### src/rtl/if_prefetch_queue.sv
// rtl/if_prefetch_queue.sv - sequential instruction prefetcher with burst bus fetch and flushable FIFO
module if_prefetch_queue #(
    parameter int                ADDR_W    = 30,
    parameter int                DATA_W    = 32,
    parameter int                DEPTH     = 4,
    parameter int                MAX_BURST = 4,
    parameter logic [ADDR_W-1:0] RESET_PC  = '0,
    localparam int               CW        = $clog2(DEPTH + 1),
    localparam int               PW        = $clog2(DEPTH),
    localparam int               BW        = $clog2(MAX_BURST) + 1
) (
    input  logic              clk,
    input  logic              reset,
    input  logic              flush,
    input  logic [ADDR_W-1:0] new_pc,
    input  logic              stall,
    output logic              out_valid,
    output logic [ADDR_W-1:0] out_pc,
    output logic [DATA_W-1:0] out_insn,
    output logic [CW-1:0]     count,
    input  logic [DATA_W-1:0] bus_rd_data,
    input  logic              bus_rdy_,
    input  logic              bus_grnt_,
    output logic              bus_req_,
    output logic [ADDR_W-1:0] bus_addr,
    output logic              bus_as_,
    output logic              bus_rw,
    output logic [DATA_W-1:0] bus_wr_data
);
    typedef enum logic [1:0] {S_IDLE, S_REQ, S_ACCESS} state_t;

    state_t            state_q, state_d;
    logic              bus_req_q, bus_req_d;
    logic              bus_as_q, bus_as_d;
    logic [ADDR_W-1:0] bus_addr_q, bus_addr_d;
    logic [ADDR_W-1:0] fetch_pc_q, fetch_pc_d;
    logic              drop_q, drop_d;
    logic [BW-1:0]     burst_cnt_q, burst_cnt_d;
    logic [PW-1:0]     rd_ptr_q, rd_ptr_d, wr_ptr_q, wr_ptr_d;
    logic [CW-1:0]     count_q, count_d, count_nx;
    logic              out_valid_q, out_valid_d;
    logic [ADDR_W-1:0] out_pc_q, out_pc_d;
    logic [DATA_W-1:0] out_insn_q, out_insn_d;
    logic [ADDR_W-1:0] mem_pc_q [DEPTH];
    logic [DATA_W-1:0] mem_insn_q [DEPTH];
    logic              push, pop, head_is_new;

    always_comb begin
        state_d     = state_q;
        bus_req_d   = bus_req_q;
        bus_as_d    = 1'b1;
        bus_addr_d  = bus_addr_q;
        fetch_pc_d  = fetch_pc_q;
        drop_d      = drop_q;
        burst_cnt_d = burst_cnt_q;
        push        = 1'b0;
        pop         = out_valid_q & ~stall & ~flush;
        count_nx    = count_q;
        case (state_q)
            S_IDLE: begin
                if (!flush && int'(count_q) < DEPTH) begin
                    bus_req_d = 1'b0;
                    state_d   = S_REQ;
                end
            end
            S_REQ: begin
                if (flush) begin
                    bus_req_d = 1'b1;
                    state_d   = S_IDLE;
                end else if (!bus_grnt_) begin
                    bus_as_d    = 1'b0;
                    bus_addr_d  = fetch_pc_q;
                    burst_cnt_d = '0;
                    state_d     = S_ACCESS;
                end
            end
            S_ACCESS: begin
                if (!bus_rdy_) begin
                    push     = !drop_q && !flush;
                    count_nx = count_q + CW'(push) - CW'(pop);
                    if (!flush && !drop_q && int'(count_nx) < DEPTH &&
                        int'(burst_cnt_q) + 1 < MAX_BURST) begin
                        bus_as_d    = 1'b0;
                        bus_addr_d  = fetch_pc_q + ADDR_W'(1);
                        burst_cnt_d = burst_cnt_q + BW'(1);
                    end else begin
                        bus_req_d = 1'b1;
                        drop_d    = 1'b0;
                        state_d   = S_IDLE;
                    end
                end else if (flush) begin
                    // Access is already on the bus; swallow its data when it lands.
                    drop_d = 1'b1;
                end
            end
            default: state_d = S_IDLE;
        endcase
        if (push) fetch_pc_d = fetch_pc_q + ADDR_W'(1);
        if (flush) fetch_pc_d = new_pc;
    end

    always_comb begin
        rd_ptr_d    = pop ? rd_ptr_q + PW'(1) : rd_ptr_q;
        wr_ptr_d    = push ? wr_ptr_q + PW'(1) : wr_ptr_q;
        count_d     = count_q + CW'(push) - CW'(pop);
        out_valid_d = count_d != '0;
        out_pc_d    = out_pc_q;
        out_insn_d  = out_insn_q;
        // Queue empties this cycle, so the word being pushed becomes the head.
        head_is_new = push && (count_q == CW'(pop));
        if (flush) begin
            rd_ptr_d    = '0;
            wr_ptr_d    = '0;
            count_d     = '0;
            out_valid_d = 1'b0;
        end else if (out_valid_d) begin
            out_pc_d   = head_is_new ? fetch_pc_q : mem_pc_q[rd_ptr_d];
            out_insn_d = head_is_new ? bus_rd_data : mem_insn_q[rd_ptr_d];
        end
    end

    always_ff @(posedge clk or negedge reset) begin
        if (!reset) begin
            state_q     <= S_IDLE;
            bus_req_q   <= 1'b1;
            bus_as_q    <= 1'b1;
            bus_addr_q  <= '0;
            fetch_pc_q  <= RESET_PC;
            drop_q      <= 1'b0;
            burst_cnt_q <= '0;
            rd_ptr_q    <= '0;
            wr_ptr_q    <= '0;
            count_q     <= '0;
            out_valid_q <= 1'b0;
            out_pc_q    <= '0;
            out_insn_q  <= '0;
        end else begin
            state_q     <= state_d;
            bus_req_q   <= bus_req_d;
            bus_as_q    <= bus_as_d;
            bus_addr_q  <= bus_addr_d;
            fetch_pc_q  <= fetch_pc_d;
            drop_q      <= drop_d;
            burst_cnt_q <= burst_cnt_d;
            rd_ptr_q    <= rd_ptr_d;
            wr_ptr_q    <= wr_ptr_d;
            count_q     <= count_d;
            out_valid_q <= out_valid_d;
            out_pc_q    <= out_pc_d;
            out_insn_q  <= out_insn_d;
        end
    end

    always_ff @(posedge clk) begin
        if (push) begin
            mem_pc_q[wr_ptr_q]   <= fetch_pc_q;
            mem_insn_q[wr_ptr_q] <= bus_rd_data;
        end
    end

    assign out_valid   = out_valid_q;
    assign out_pc      = out_pc_q;
    assign out_insn    = out_insn_q;
    assign count       = count_q;
    assign bus_req_    = bus_req_q;
    assign bus_as_     = bus_as_q;
    assign bus_addr    = bus_addr_q;
    assign bus_rw      = 1'b1;
    assign bus_wr_data = '0;
endmodule
### config.mk
export PLATFORM = asap7
export DESIGN_NAME = if_prefetch_queue
export DESIGN_NICKNAME = d
export VERILOG_FILES = /design/src/rtl/if_prefetch_queue.sv
export SDC_FILE = /design/constraint.sdc
export NUM_CORES = 1
export LEC_CHECK = 0
export ABC_AREA = 1
export BUFFER_PORTS_ARGS = -buffer_cell BUFx2_ASAP7_75t_R
export CAP_MARGIN = 20
export CELL_PAD_IN_SITES_DETAIL_PLACEMENT = 2
export CELL_PAD_IN_SITES_GLOBAL_PLACEMENT = 2
export CORE_ASPECT_RATIO = 1.75
export CORE_UTILIZATION = 35
export CORNER = WC
export DETAILED_ROUTE_END_ITERATION = 16
export HOLD_SLACK_MARGIN = 5.0
export PLACE_DENSITY = 0.7
export SLEW_MARGIN = 20
export SYNTH_ARGS = -nofsm -noshare
export SYNTH_HDL_FRONTEND = slang
export SYNTH_SLANG_ARGS = --single-unit
export TNS_END_PERCENT = 20
### constraint.sdc
# times in ps, capacitances in fF
create_clock -name clk -period 1220 [get_ports clk]
set_input_delay 244 -clock clk [delete_from_list [all_inputs] [get_ports clk]]
set_output_delay 244 -clock clk [all_outputs]
set_load 5 [all_outputs]
== Word-level counts from Yosys, hierarchy flattened ==
Memories as Yosys holds them, arrays and structs flattened.
Cells that the tools add are included.
Word-level totals
  bits in registers: 138
  bits in writable memories: 248
  input port bits: 68
  word-level logic and storage cells: 103
  memories kept: 2
Cells by class
  add/sub/neg operators: 9
  magnitude comparators: 3
  equality and inequality tests: 13
  mux-type cells: 42
  bitwise operators: 4
  reduce and logical (&&, ||, !) cells: 17
Memory list
  mem_insn_q: words 4, width 32, read ports 1, clocked after memory_dff 0, write ports 1, RTL line 45  | logic [DATA_W-1:0] mem_insn_q [DEPTH];
  mem_pc_q: words 4, width 30, read ports 1, clocked after memory_dff 0, write ports 1, RTL line 44  | logic [ADDR_W-1:0] mem_pc_q [DEPTH];
Operators by type and width (number)
  $mux W30: 7
  $pmux W30 S2: 1
  $mux W32: 1
  $add A30 B1 Y30 const B: 1
  $mux W2: 9
  $ne A2 B2 Y1 const B: 9
  $mux W1: 15
  $mux W3: 5
  $reduce_and A5 Y1: 2
  $add A3 B1 Y3: 2
  $lt A3 B3 Y1 const B: 2
  $pmux W2 S3: 1
  $pmux W3 S2: 1
  $reduce_bool A3 Y1: 2
  $sub A3 B1 Y3: 2
  $logic_and A1 B1 Y1: 5
  $add A2 B1 Y2 const B: 2
  $add A3 B1 Y4 const B: 1
  $lt A4 B3 Y1 const B: 1
  $reduce_and A4 Y1: 1
  $reduce_bool A2 Y1: 2
  $add A3 B1 Y3 const B: 1
  $eq A3 B1 Y1: 1
  $ne A3 B3 Y1 const B: 1
  other kinds (10): 13

== Depth between registers and ports, before layout ==
Gate-level depths: netlist of run 1.
  depth in word-level cells: 10
  mapped depth: 15
  gate-level depth less buffers: 12

== Worst setup path after synthesis of run 1 ==
No wires, ideal clock.
  path kind: input -> register
  from: input flush
  to: register out_pc_q[22] (netlist: out_pc[22])
  library setup time: 38.0 ps
  data arrival time: 701.9 ps
  path slack: 480.1 ps
  stages on the path: 13
  path buffers: 3
  path through: BUFx6f -> OR3x2 -> XNOR2x1 -> NAND2x1 -> FAx1 -> XOR2x2 -> NOR2x1 -> AO21x1 -> AOI21x1 -> BUFx3 -> BUFx3 -> NAND2x1 -> OAI21x1
On the way
  word-level cells in the longest chain between the ends: 8
RTL lines
  from (decl): RTL line 14  | input logic flush,
  $logic_not A1 Y1: RTL line 79  | push = !drop_q && !flush;
  $logic_and A1 B1 Y1: RTL line 79
  $mux W1: RTL line 78  | if (!bus_rdy_) begin
  $mux W1: RTL line 59  | case (state_q)
  $add A3 B1 Y3: RTL line 105  | count_d = count_q + CW'(push) - CW'(pop);
  $sub A3 B1 Y3: RTL line 105
  $reduce_bool A3 Y1: RTL line 106  | out_valid_d = count_d != '0;
  $reduce_and A2 Y1 (no line)
  to (signal assigned): RTL line 149  | out_pc_q <= out_pc_d;
  to (decl): RTL line 42  | logic [ADDR_W-1:0] out_pc_q, out_pc_d;
Parallel ways exist; a longest one is shown, timed or not.
A chain may end at the register's enable or synchronous reset.

== Final worst setup path of run 1 ==
  from: register state_q[0]
  to: register out_insn_q[7] (netlist: out_insn[7])
On the way
  word-level cells in the longest chain between the ends: 6
RTL lines
  from (decl): RTL line 32  | state_t state_q, state_d;
  from (signal assigned): RTL line 138  | state_q <= state_d;
  $eq A2 B2 Y1 (*): RTL line 59
  $mux W1 (*): RTL line 59
  $add A3 B1 Y3: RTL line 105
  $sub A3 B1 Y3: RTL line 105
  $reduce_bool A3 Y1: RTL line 106
  $reduce_and A2 Y1 (no line)
  to (signal assigned): RTL line 150  | out_insn_q <= out_insn_d;
  to (decl): RTL line 43  | logic [DATA_W-1:0] out_insn_q, out_insn_d;
Mark *: on every way between the ends. The rest lies on a longest branch, timed or not.

==> implementation parameters, run 1 <==
Parameter                              Value

Drt
  Sum of routed wire length over all layers    between 7 and 8 mm
  Drt wl/cell    about 2.6 microns
  Number of detailed-routing iterations run before antenna repair    3
  Detailed-route via count    19342
  M3 routed WL    3.81 mm
  Count of routing violations after the opening detailed-route iteration    315
  M4 wire len    398 microns
  Wire length on M2    between 2 and 3 mm
  DRC violations left    0
  Per-cell via count in the routed design    approximately 7
  ANT nets after route    0

Floorplan
  Total core area    833 sq um
  DIE AREA    964 sq um
  I/O pin cnt    between 150 and 200
  DIE HEIGHT    40.3 microns
  Initial Util    35.3%
  Die X    roughly 24 microns
  Standard-cell rows    about 140

STA
  Worst relative slew slack    24.0%
  Final Hold Fails    0
  Setup tns final    0 ps
  Slew Limit Fails    0
  Skew final    between 10 and 15 ps
  Setup slack after layout    between 300 and 400 ps
  Portion of the clock cycle consumed by the worst path in the final layout    between 70 and 80%
  Setup repair after global routing missed its margin    no
  Tightest Pin Transition    243 ps
  Hold WS    roughly 86 ps
  Time the worst path needs with I/O delays and setup    894 ps
  Final setup violating endpoints    0
  Peak Freq    1120 MHz

Global routing
  Via count of the first global-routing pass    19619
  Global-route usage over all layers    roughly 8.9%
  Total grt overflow    0
  Global-route wire length before repair    11.0 mm
  Pin count of the biggest net entering global routing    79

Setup path
  Arrival time at the worst endpoint    983 ps
  Worst setup path start    state_q[0]
  CP Depth    13
  Worst-path cell with the longest stage delay    DFFASRHQNx1_ASAP7_75t_R
  Kind of cell adding the most delay to the critical path    simple AND/OR/NAND/NOR gates
  WS Path Type    flop to flop
  Worst r2r src    state_q[0]
  Category of the worst setup path launch point    flop
  Count of cells along the worst register-to-register path    13
  Data required time of the worst path    1310 ps
  Largest stage delay, worst path    124 ps
  Kind of capture point of the worst setup path    flop
  Critical register-to-register path endpoint    out_insn[7]
  Cell type with the highest occurrence count on the critical path    NAND2x1_ASAP7_75t_R
  Cell Chain, Critical Path    INVx2 > NOR2x2 > AND3x4 > XNOR2x1 > NAND2x1 > FAx1 > XOR2x2 > NOR2x1 > AO21x1 > AOI21x1 > BUFx5 > NAND2x1 > OAI21x1
  Count of buffer and inverter cells on the critical path    2
  Critical Path End    out_insn[7]
  Maximum fanout count along the critical path    44
  Slack of the worst reg-to-reg path    326 ps

CTS
  CTS clk-pin slew, worst paths    25 ps
  Clock tree from TritonCTS    built
  H-tree lvl count    1
  Setup Buffers After CTS    0
  CTS Buffer Depth    3
  Clock root buffer master    BUFx8_ASAP7_75t_R
  Post_cts resized    0
  Hold-fix buffers, CTS    0
  Inserted Clock Buffers    22
  Skew-Pair Late Insertion Delay    135 ps
  Clock Sink Count    386

Run status
  Status    finished clean

Flow run
  Max-cap viol count    0

Finish
  Area growth from synthesis to layout    8.13%
  Final net count    ~2500
  Commonest non-fill, non-tap cells in the layout    NOR2x1_ASAP7_75t_R, AO21x1_ASAP7_75t_R, DFFHQNx1_ASAP7_75t_R
  Final cell count without fillers    between 2000 and 3000
  Diodes inserted    0
  Util after Layout    approximately two fifths
  Share of cells above drive strength 1    15.9%
  Most common cell after layout, fill and taps aside    NOR2x1_ASAP7_75t_R

Pwr
  Pwr dens    between 3000 and 4000 nW/um^2
  Maximum ir drop on the vdd rail    around 2.5 mV
  Total leakage power    3.27 uW

Yosys
  Portion of synthesized cell area occupied by the leading cell type    about a quarter
  Post-synthesis cell type count    42
  Post-Syn Instances    roughly 2200
  Cell type contributing the most total cell area after synthesis    DFFHQNx1_ASAP7_75t_R
  Cell types occupying the most area after synthesis    DFFHQNx1_ASAP7_75t_R, DFFASRHQNx1_ASAP7_75t_R, NOR2x1_ASAP7_75t_R
  Most frequently used flop master after synthesis    DFFHQNx1_ASAP7_75t_R
  Yosys warning count    1
  Netlist area before placement    between 200 and 300 sq um
  Number of synthesized register bits    just under 400
  Synthesized area per cell    0.131 sq um
  Synth async-reset ratio    35.8%
  Post-synthesis sequential area ratio    42.4%

Min path
  Hold crit path type    flop to flop

Placement
  Post-place setup slack    230 ps
  Sum of net half-perimeters after detailed placement    4.70 mm
  Number of I/O port buffers    165
  GPL Wtd Cong    0.530
  Cells after DPL    2706
-- registers in the layout, summed over array words and instances (netlist names), 3 cells and up --
| register | cells |
|---|---|
| mem_insn_q | 128 |
| mem_pc_q | 120 |
| out_insn | 32 |
| bus_addr | 30 |
| fetch_pc_q | 30 |
| out_pc | 30 |
| burst_cnt_q | 3 |
| count | 3 |
-- logic make-up (layout without fill, tap and decap cells) --
group           Yosys count  in the layout  synth area share [%]
simple gates            787            787                  24.2
compound gates          639            639                  22.6
buf+inv                 400            459                  9.11
flops                   386            386                  42.4
xor+xnor                 27             27                  1.48
other cells               2            171                0.0298
fa+ha+maj                 1              1                0.0695
-- worst min path at each step --
| stage | start | to | slack [ps] | cells after the start |
|---|---|---|---|---|
| 2_1_floorplan | bus_req_ | bus_req_ | 81 | 1 |
| 3_3_place_gp | bus_req_ | bus_req_ | 85 | 1 |
| 3_5_place_dp | bus_req_ | bus_req_ | 86 | 1 |
| 4_1_cts | bus_req_ | bus_req_ | 86 | 1 |
| 5_1_grt | bus_req_ | bus_req_ | 89 | 1 |
| 6_report | bus_req_ | bus_req_ | 86 | 1 |
-- layer usage --
layer | GRT usage, % | up-vias | part of all wire (%)
M1 | - | 7440 | -
M2 | 20.0 | 11206 | 40
M3 | 20.2 | 604 | 53
M4 | 1.52 | 92 | 5.6
M5 | 1.25 | 0 | 1.6
M6 | 0 | 0 | 0
M7 | 0 | - | 0
-- through the flow --
step | power [uW] | instance area (sq um)
final | 1230 | 318
after global routing | 1280 | 318
after CTS | 1240 | 316
after global placement | 1020 | 307
after detailed placement | 1030 | 308
after floorplan | 944 | 301
-- synth_stat cells, drive strengths merged, types with 27 or more instances --
master     instances
AOI21            201
NAND2            106
AO21             303
INV              217
BUF              183
DFFASRHQN        138
NOR2             424
DFFHQN           248
AND3              84
AND2              27
OR2               62
OAI21            102
OR3               64
-- final cells by class --
| cell class | count | area (sq um) |
|---|---|---|
| tie cells | 171 | 7.48 |
| clock inverters | 7 | 0.569 |
| well taps | 282 | 8.22 |
| inverters | 217 | 9.62 |
| fillers | 4924 | 515 |
| clock buffers | 33 | 8.02 |
| flip-flops and latches | 386 | 125 |
| multi-input cells | 1454 | 142 |
| repair buffers | 202 | 16.8 |
-- worst register-to-register path, stage delays in order (launching register included) --
cell and delay, ps:
DFFASRHQNx1_ASAP7_75t_R 124, INVx2_ASAP7_75t_R 37, NOR2x2_ASAP7_75t_R 60, AND3x4_ASAP7_75t_R 102, XNOR2x1_ASAP7_75t_R 58, NAND2x1_ASAP7_75t_R 32, FAx1_ASAP7_75t_R 36, XOR2x2_ASAP7_75t_R 60
NOR2x1_ASAP7_75t_R 19, AO21x1_ASAP7_75t_R 46, AOI21x1_ASAP7_75t_R 67, BUFx5_ASAP7_75t_R 122, NAND2x1_ASAP7_75t_R 67, OAI21x1_ASAP7_75t_R 18
-- report_power, final --
| part | switching, uW | internal [uW] | total (uW) |
|---|---|---|---|
| Clock | 105 | 108 | 213 |
| Combinational | 339 | 218 | 559 |
| Sequential | 43.5 | 414 | 459 |
Note: power is estimated with default switching activity, not from simulation.
==> run 2: changes to the inputs <==
PLACE_DENSITY = 0.73   (was 0.7)
clock period = 760 ps   (was 1220 ps; I/O delays follow)
==> run 2 against run 1 <==
  * Maximum frequency is 25% higher
  * Combinational power is 62% higher
  * Clock skew grew 0.28 ps
  * Sequential power grew 61%
  * Highest routed layer unchanged
  * Clock power grew 64%
  * Sequential cell count stayed put
  * Global-route usage decreased by 0.079 points
==> implementation parameters, run 2 (synthesis gave the netlist of run 1 again) <==
Parameter                              Value

Run status
  Status    finished clean

Setup path
  Maximum fanout count along the critical path    17 (-61%)
  Critical register-to-register path endpoint    out_insn[16]
  Kind of capture point of the worst setup path    flop
  Arrival time at the worst endpoint    810 ps (-173 ps)
  Category of the worst setup path launch point    flop
  Worst r2r src    state_q[0]
  Slack of the worst reg-to-reg path    46 ps (-281 ps)
  Data required time of the worst path    855 ps (-454 ps)
  WS Path Type    flop to flop
  Count of cells along the worst register-to-register path    14 (+1)

Finish
  Final net count    2565 (+1.7%)
  Commonest non-fill, non-tap cells in the layout    NOR2x1_ASAP7_75t_R, AO21x1_ASAP7_75t_R, DFFHQNx1_ASAP7_75t_R
  Flip-flop count of the largest register after layout    128 (unchanged)
  Share of cells above drive strength 1    17.3% (+1.4 points)
  Most common cell after layout, fill and taps aside    NOR2x1_ASAP7_75t_R
  Area growth from synthesis to layout    9.53%
  Area of all placed cells without fillers    322 sq um (+1.3%)
  Diodes inserted    0 (unchanged)
  Most flop-heavy register    mem_insn_q

Pwr
  Total net switching power    791 uW (+62%)
  Internal power    1200 uW (+62%)
  Total leakage power    3.36 uW (+2.8%)
  Pwr dens    6200 nW/um^2 (+60%)
  Part of the power in combinational logic    45.5% (about the same)
  Maximum ir drop on the vdd rail    3.79 mV (+54%)
  Clk network pwr share    17.5% (+0.2 points)
  Net switching fraction of the power    39.6% (+0.057 points)
  Part of the total power dissipated in sequential elements    37.0% (-0.3 points)

STA
  Setup repair after global routing missed its margin    no
  Setup slack after layout    45.8 ps (-281 ps)
  Tightest Pin Transition    232 ps (-10.9 ps)
  Portion of the clock cycle consumed by the worst path in the final layout    94.0% (+21 points)
  Time the worst path needs with I/O delays and setup    714 ps (-179 ps)
  Worst relative slew slack    27.4% (+3.4 points)
  Final Hold Fails    0 (unchanged)
  Setup tns final    0 ps (unchanged)
  Slew Limit Fails    0 (unchanged)
  Final setup violating endpoints    0 (unchanged)
  Peak Freq    1400 MHz (+25%)
  Skew final    14.4 ps (+0.284 ps)

Floorplan
  Total core area    833 sq um (unchanged)
  Die X    23.9 microns (unchanged)
  DIE HEIGHT    40.3 microns (unchanged)
  DIE AREA    964 sq um (unchanged)
  I/O pin cnt    199 (unchanged)
  Initial Util    35.3% (unchanged)
  Standard-cell rows    141 (unchanged)

Drt
  Wire length on M2    2.82 mm (-0.88%)
  Per-cell via count in the routed design    6.91 (-1.7%)
  M4 wire len    393 microns (-1.3%)
  DRC violations left    0 (unchanged)
  Detailed-route via count    19312 (-0.16%)
  Count of routing violations after the opening detailed-route iteration    336 (+6.7%)
  Sum of routed wire length over all layers    7.08 mm (-1.3%)
  Number of detailed-routing iterations run before antenna repair    4 (+1)
  M3 routed WL    3.74 mm (-2.0%)
  ANT nets after route    0 (unchanged)
  Drt wl/cell    2.53 microns (-2.8%)

Flow run
  Max-cap viol count    0 (unchanged)

CTS
  Clock tree from TritonCTS    built
  H-tree lvl count    1 (unchanged)
  Clock root buffer master    BUFx8_ASAP7_75t_R
  CTS Buffer Depth    3 (unchanged)
  Hold-fix buffers, CTS    0 (unchanged)
  Skew-Pair Late Insertion Delay    136 ps (about the same)
  CTS clk-pin slew, worst paths    25 ps (about the same)
  Inserted Clock Buffers    22 (unchanged)
  Post_cts resized    0 (unchanged)
  Clock Sink Count    386 (unchanged)
  Setup Buffers After CTS    0 (unchanged)

Global routing
  Global-route wire length before repair    10.9 mm (-0.32%)
  Total grt overflow    0 (unchanged)
  Pin count of the biggest net entering global routing    63 (-20%)
  Global-route usage over all layers    8.84% (-0.079 points)
  Via count of the first global-routing pass    19823 (+1.0%)

Placement
  Sum of net half-perimeters after detailed placement    5.00 mm (+6.2%)
  Number of I/O port buffers    165 (unchanged)
  Post-place setup slack    28.0 ps (-202 ps)
  Placed standard-cell area    313 sq um (+1.7%)
  GPL Wtd Cong    0.526 (-0.74%)

Min path
  Hold crit path type    input port to async pin
## run 2: cell types whose count changed in the layout (fill, tap and decap cells not counted), moves of 2 or more
| cell | before | now |
|---|---|---|
| BUFx10_ASAP7_75t_R | 2 | 0 |
| BUFx12f_ASAP7_75t_R | 3 | 0 |
| BUFx2_ASAP7_75t_R | 176 | 196 |
| BUFx3_ASAP7_75t_R | 5 | 10 |
| BUFx4f_ASAP7_75t_R | 5 | 1 |
| BUFx6f_ASAP7_75t_R | 4 | 26 |
| INVx3_ASAP7_75t_R | 4 | 7 |
| INVx6_ASAP7_75t_R | 0 | 2 |
## run 2: worst max-delay path by stage
stage	from	endpoint	slack, ps	cells after the start
2_1_floorplan	state_q[0]	out_pc[22]	106	15
3_3_place_gp	flush	out_insn[16]	42	14
3_5_place_dp	flush	out_insn[15]	28	14
4_1_cts	state_q[0]	out_insn[16]	42	14
5_1_grt	state_q[0]	out_insn[16]	15	14
6_report	state_q[0]	out_insn[16]	46	14
## run 2: critical path: stages (launching register included)
cell and delay, ps:
DFFASRHQNx1_ASAP7_75t_R 126, INVx2_ASAP7_75t_R 37, NOR2x2_ASAP7_75t_R 22, AND3x4_ASAP7_75t_R 61, XNOR2x1_ASAP7_75t_R 48, NAND2x1_ASAP7_75t_R 30
FAx1_ASAP7_75t_R 36, XOR2x2_ASAP7_75t_R 59, NOR2x1_ASAP7_75t_R 18, AO21x1_ASAP7_75t_R 46, AOI21x1_ASAP7_75t_R 23, BUFx6f_ASAP7_75t_R 47
BUFx2_ASAP7_75t_R 65, NAND2x1_ASAP7_75t_R 27, OAI21x1_ASAP7_75t_R 15
## run 2: layout make-up
cell class,count,area (sq um)
clock inverters,12,1.28
multi-input cells,1454,142
clock buffers,28,7.81
fillers,4950,511
well taps,282,8.22
repair buffers,244,20.4
tie cells,171,7.48
flip-flops and latches,386,125
inverters,217,9.62
## run 2: power by group through the flow
stage	clock network, uW	registers (uW)	logic, uW
global placement	0	748	902
floorplan	0	741	772
detailed placement	0	751	917
finish	350	737	908
global route	372	744	964
CTS	358	738	921
## run 2: routing by layer
layer	track usage (%)	up-vias	share of wire, %
M7	0	-	0
M6	0	0	0
M5	1.43	0	1.8
M4	1.60	88	5.6
M3	19.8	591	53
M2	19.8	11108	40
M1	-	7525	-
## run 2: stage by stage
| step | hold WS [ps] | power (uW) | utilization [%] | std cells |
|---|---|---|---|---|
| 2_1_floorplan | 81.1 | 1510 | - | 2411 |
| 3_3_place_gp | 85.6 | 1650 | 37.6 | 2754 |
| 3_5_place_dp | 88.6 | 1670 | 37.6 | 2754 |
| 4_1_cts | 21.9 | 2020 | 38.6 | 2794 |
| 5_1_grt | 18.3 | 2080 | 38.6 | 2794 |
| 6_report | 22.0 | 1990 | 38.6 | 2794 |
==> run 3: changes to the inputs <==
ABC_AREA = not set   (was 1)
PLACE_DENSITY = 0.75   (was 0.73)
==> run 3 against run 2 <==
  * Final area increased by 2.3%
  * Die area increased by 2.0%
  * Sequential power decreased by 2%
  * Critical path type unchanged
==> implementation parameters, run 3 <==
Parameter                              Value

Global routing
  Global-route M2 utilization    23.3% (+3.5 points)
  Via count of the first global-routing pass    22394 (+13%)
  Global-route wire length before repair    13.5 mm (+23%)
  Total grt overflow    0 (unchanged)
  Pin count of the biggest net entering global routing    71 (+13%)
  M4 track demand over resource in global routing    1.70% (+0.095 points)
  Most Crowded Layer GR    M3
  M3 track demand over resource in global routing    25.8% (+6.0 points)
  Global-route usage over all layers    11.0% (+2.1 points)

STA
  Tightest Pin Transition    233 ps (+0.953 ps)
  Setup tns final    0 ps (unchanged)
  Peak Freq    1430 MHz (+2.4%)
  Skew final    14.2 ps (-0.207 ps)
  Final Hold Fails    0 (unchanged)
  Time the worst path needs with I/O delays and setup    698 ps (-16.6 ps)
  Portion of the clock cycle consumed by the worst path in the final layout    91.8% (-2.2 points)
  Worst relative slew slack    27.1% (-0.30 points)
  Slew Limit Fails    0 (unchanged)
  Setup repair after global routing missed its margin    no
  Final setup violating endpoints    0 (unchanged)

Drt
  Detailed-route via count    23080 (+20%)
  Count of routing violations after the opening detailed-route iteration    459 (+37%)
  ANT nets after route    0 (unchanged)
  Drt wl/cell    3.29 microns (+30%)
  DRC violations left    0 (unchanged)
  Per-cell via count in the routed design    8.27 (+20%)
  Sum of routed wire length over all layers    9.19 mm (+30%)
  Number of detailed-routing iterations run before antenna repair    4 (unchanged)

Finish
  Share of cells above drive strength 1    29.4% (+12 points)
  Final net count    2558 (-0.27%)
  Commonest non-fill, non-tap cells in the layout    AO21x1_ASAP7_75t_R, DFFHQNx1_ASAP7_75t_R, BUFx2_ASAP7_75t_R
  Diodes inserted    0 (unchanged)
  Area of all placed cells without fillers    329 sq um (+2.3%)
  Final cell count without fillers    2791 (-0.11%)
  Most common cell after layout, fill and taps aside    AO21x1_ASAP7_75t_R
  Flip-flop count of the largest register after layout    128 (unchanged)
  Most flop-heavy register    mem_insn_q
  Area growth from synthesis to layout    9.64%

Setup path
  WS Path Type    flop to flop
  Kind of capture point of the worst setup path    flop
  Arrival time at the worst endpoint    795 ps (-15 ps)
  Maximum fanout count along the critical path    28 (+11)
  Data required time of the worst path    857 ps (+2 ps)
  Category of the worst setup path launch point    flop

Floorplan
  DIE HEIGHT    40.7 microns (+1.0%)
  DIE AREA    983 sq um (+2.0%)
  Initial Util    35.2% (-0.093 points)
  Total core area    853 sq um (+2.4%)
  Die X    24.1 microns (+0.98%)
  Standard-cell rows    143 (+1.4%)
  I/O pin cnt    199 (unchanged)

Yosys
  Synthesized area per cell    0.131 sq um (+0.31%)
  Yosys warning count    1 (unchanged)
  Cell type contributing the most total cell area after synthesis    DFFHQNx1_ASAP7_75t_R
  Post-Syn Instances    2283 (+1.8%)
  Portion of synthesized cell area occupied by the leading cell type    24.1% (-0.52 points)
  Post-synthesis cell type count    35 (-17%)
  Cell types occupying the most area after synthesis    DFFHQNx1_ASAP7_75t_R, DFFASRHQNx1_ASAP7_75t_R, AO21x1_ASAP7_75t_R
  Most frequently used flop master after synthesis    DFFHQNx1_ASAP7_75t_R
  Number of synthesized register bits    386 (unchanged)
  Cell with the most instances after synthesis    AO21x1_ASAP7_75t_R
  Most frequent cells after synthesis    AO21x1_ASAP7_75t_R, DFFHQNx1_ASAP7_75t_R, BUFx2_ASAP7_75t_R
  Netlist area before placement    300 sq um (+2.1%)
  Synth async-reset ratio    35.8% (unchanged)
  Post-synthesis sequential area ratio    41.5% (-0.89 points)

CTS
  Clock Sink Count    386 (unchanged)
  Setup Buffers After CTS    0 (unchanged)
  Skew-Pair Late Insertion Delay    136 ps (about the same)
  Inserted Clock Buffers    22 (unchanged)
  CTS Buffer Depth    3 (unchanged)
  Post_cts resized    0 (unchanged)
  Clock tree from TritonCTS    built
  Clock root buffer master    BUFx8_ASAP7_75t_R
  H-tree lvl count    1 (unchanged)
  CTS clk-pin slew, worst paths    25 ps (about the same)

Min path
  Hold crit path type    input port to async pin

Pwr
  Total chip power    1900 uW (-4.5%)
  Pwr dens    5790 nW/um^2 (-6.6%)
  Maximum ir drop on the vdd rail    4.25 mV (+12%)
  Total leakage power    3.70 uW (+10%)

Placement
  Cells after DPL    2748 (-0.22%)
  Sum of net half-perimeters after detailed placement    5.99 mm (+20%)
  Placed standard-cell area    319 sq um (+2.2%)
  GPL Wtd Cong    0.544 (+3.3%)
  Number of I/O port buffers    165 (unchanged)

Run status
  Status    finished clean

Flow run
  Max-cap viol count    0 (unchanged)
==> run 3: path summary, 6_finish.rpt <==
kind	startpoint	end	slack, ps	cells after the start
max in group asynchronous	reset	bus_req_	537	3
hold reg to reg	mem_pc_q[0][14]	mem_pc_q[0][14]	83	1
setup reg to reg	state_q[1]	out_insn[9]	62	12
setup / recovery	state_q[1]	out_insn[9]	62	12
hold / removal	reset	out_pc[3]	34	2
min in group clk	new_pc[9]	fetch_pc_q[9]	56	2
==> run 3: area by class of cell <==
class / count / area, sq um
clock inverter: 5 / 0.365
sequential: 386 / 125
inverter: 177 / 7.80
tie: 171 / 7.48
multi-input combinational: 1473 / 150
clock buffer: 35 / 8.70
timing repair buffer: 258 / 22.1
fill: 4968 / 524
tap: 286 / 8.34
==> run 3: logic make-up (layout without fill, tap and decap cells) <==
logic type / Yosys count / after routing / share of synthesized area [%]
buffers and inverters: 422 / 475 / 8.62
xor gates and xnor gates: 20 / 20 / 1.08
other: 2 / 171 / 0.0292
and+or+nand+nor: 629 / 629 / 18.9
DFF: 386 / 386 / 41.5
AOI/OAI and AO/OA: 823 / 823 / 29.8
adders and majority gates: 1 / 1 / 0.0680
==> run 3: worst max-delay path: stages (launching register included) <==
cell and delay [ps]:
DFFASRHQNx1_ASAP7_75t_R 93, INVx1_ASAP7_75t_R 29, AND5x2_ASAP7_75t_R 59, BUFx3_ASAP7_75t_R 61
NOR2x1_ASAP7_75t_R 42, FAx1_ASAP7_75t_R 51, XNOR2x2_ASAP7_75t_R 69, XNOR2x2_ASAP7_75t_R 43
AND2x2_ASAP7_75t_R 35, NOR2x2_ASAP7_75t_R 27, OAI21x1_ASAP7_75t_R 32, BUFx6f_ASAP7_75t_R 69
AO21x1_ASAP7_75t_R 38
==> run 3: repair_timing <==
item / 4_1_cts / 5_1_grt
setup endpoints to repair: 0 / 0
hold endpoints to repair: 9 / 0
hold buffers: 1 / 0
==> run 3: metal layers <==
metal,vias to the layer above,wire length (microns)
M7,-,0
M6,0,0
M5,2,179
M4,127,597
M3,1067,5030
M2,13645,3380
M1,8239,-
==> run 3: where the power goes <==
part	switching [uW]	leakage (uW)	internal, uW
Clock	168	0.190	188
Sequential	75.6	1.15	647
Combinational	426	2.36	396
Total	670	3.70	1230
==> run 3: stage by stage <==
stage	utilization [%]	hold WS, ps	setup slack (ps)
floorplan	-	79.1	8.87
global placement	37.5	81.5	1.31
detailed placement	37.5	83.5	-2.77
CTS	38.5	28.8	65.2
global route	38.6	25.3	38.2
finish	38.6	34.1	62.3
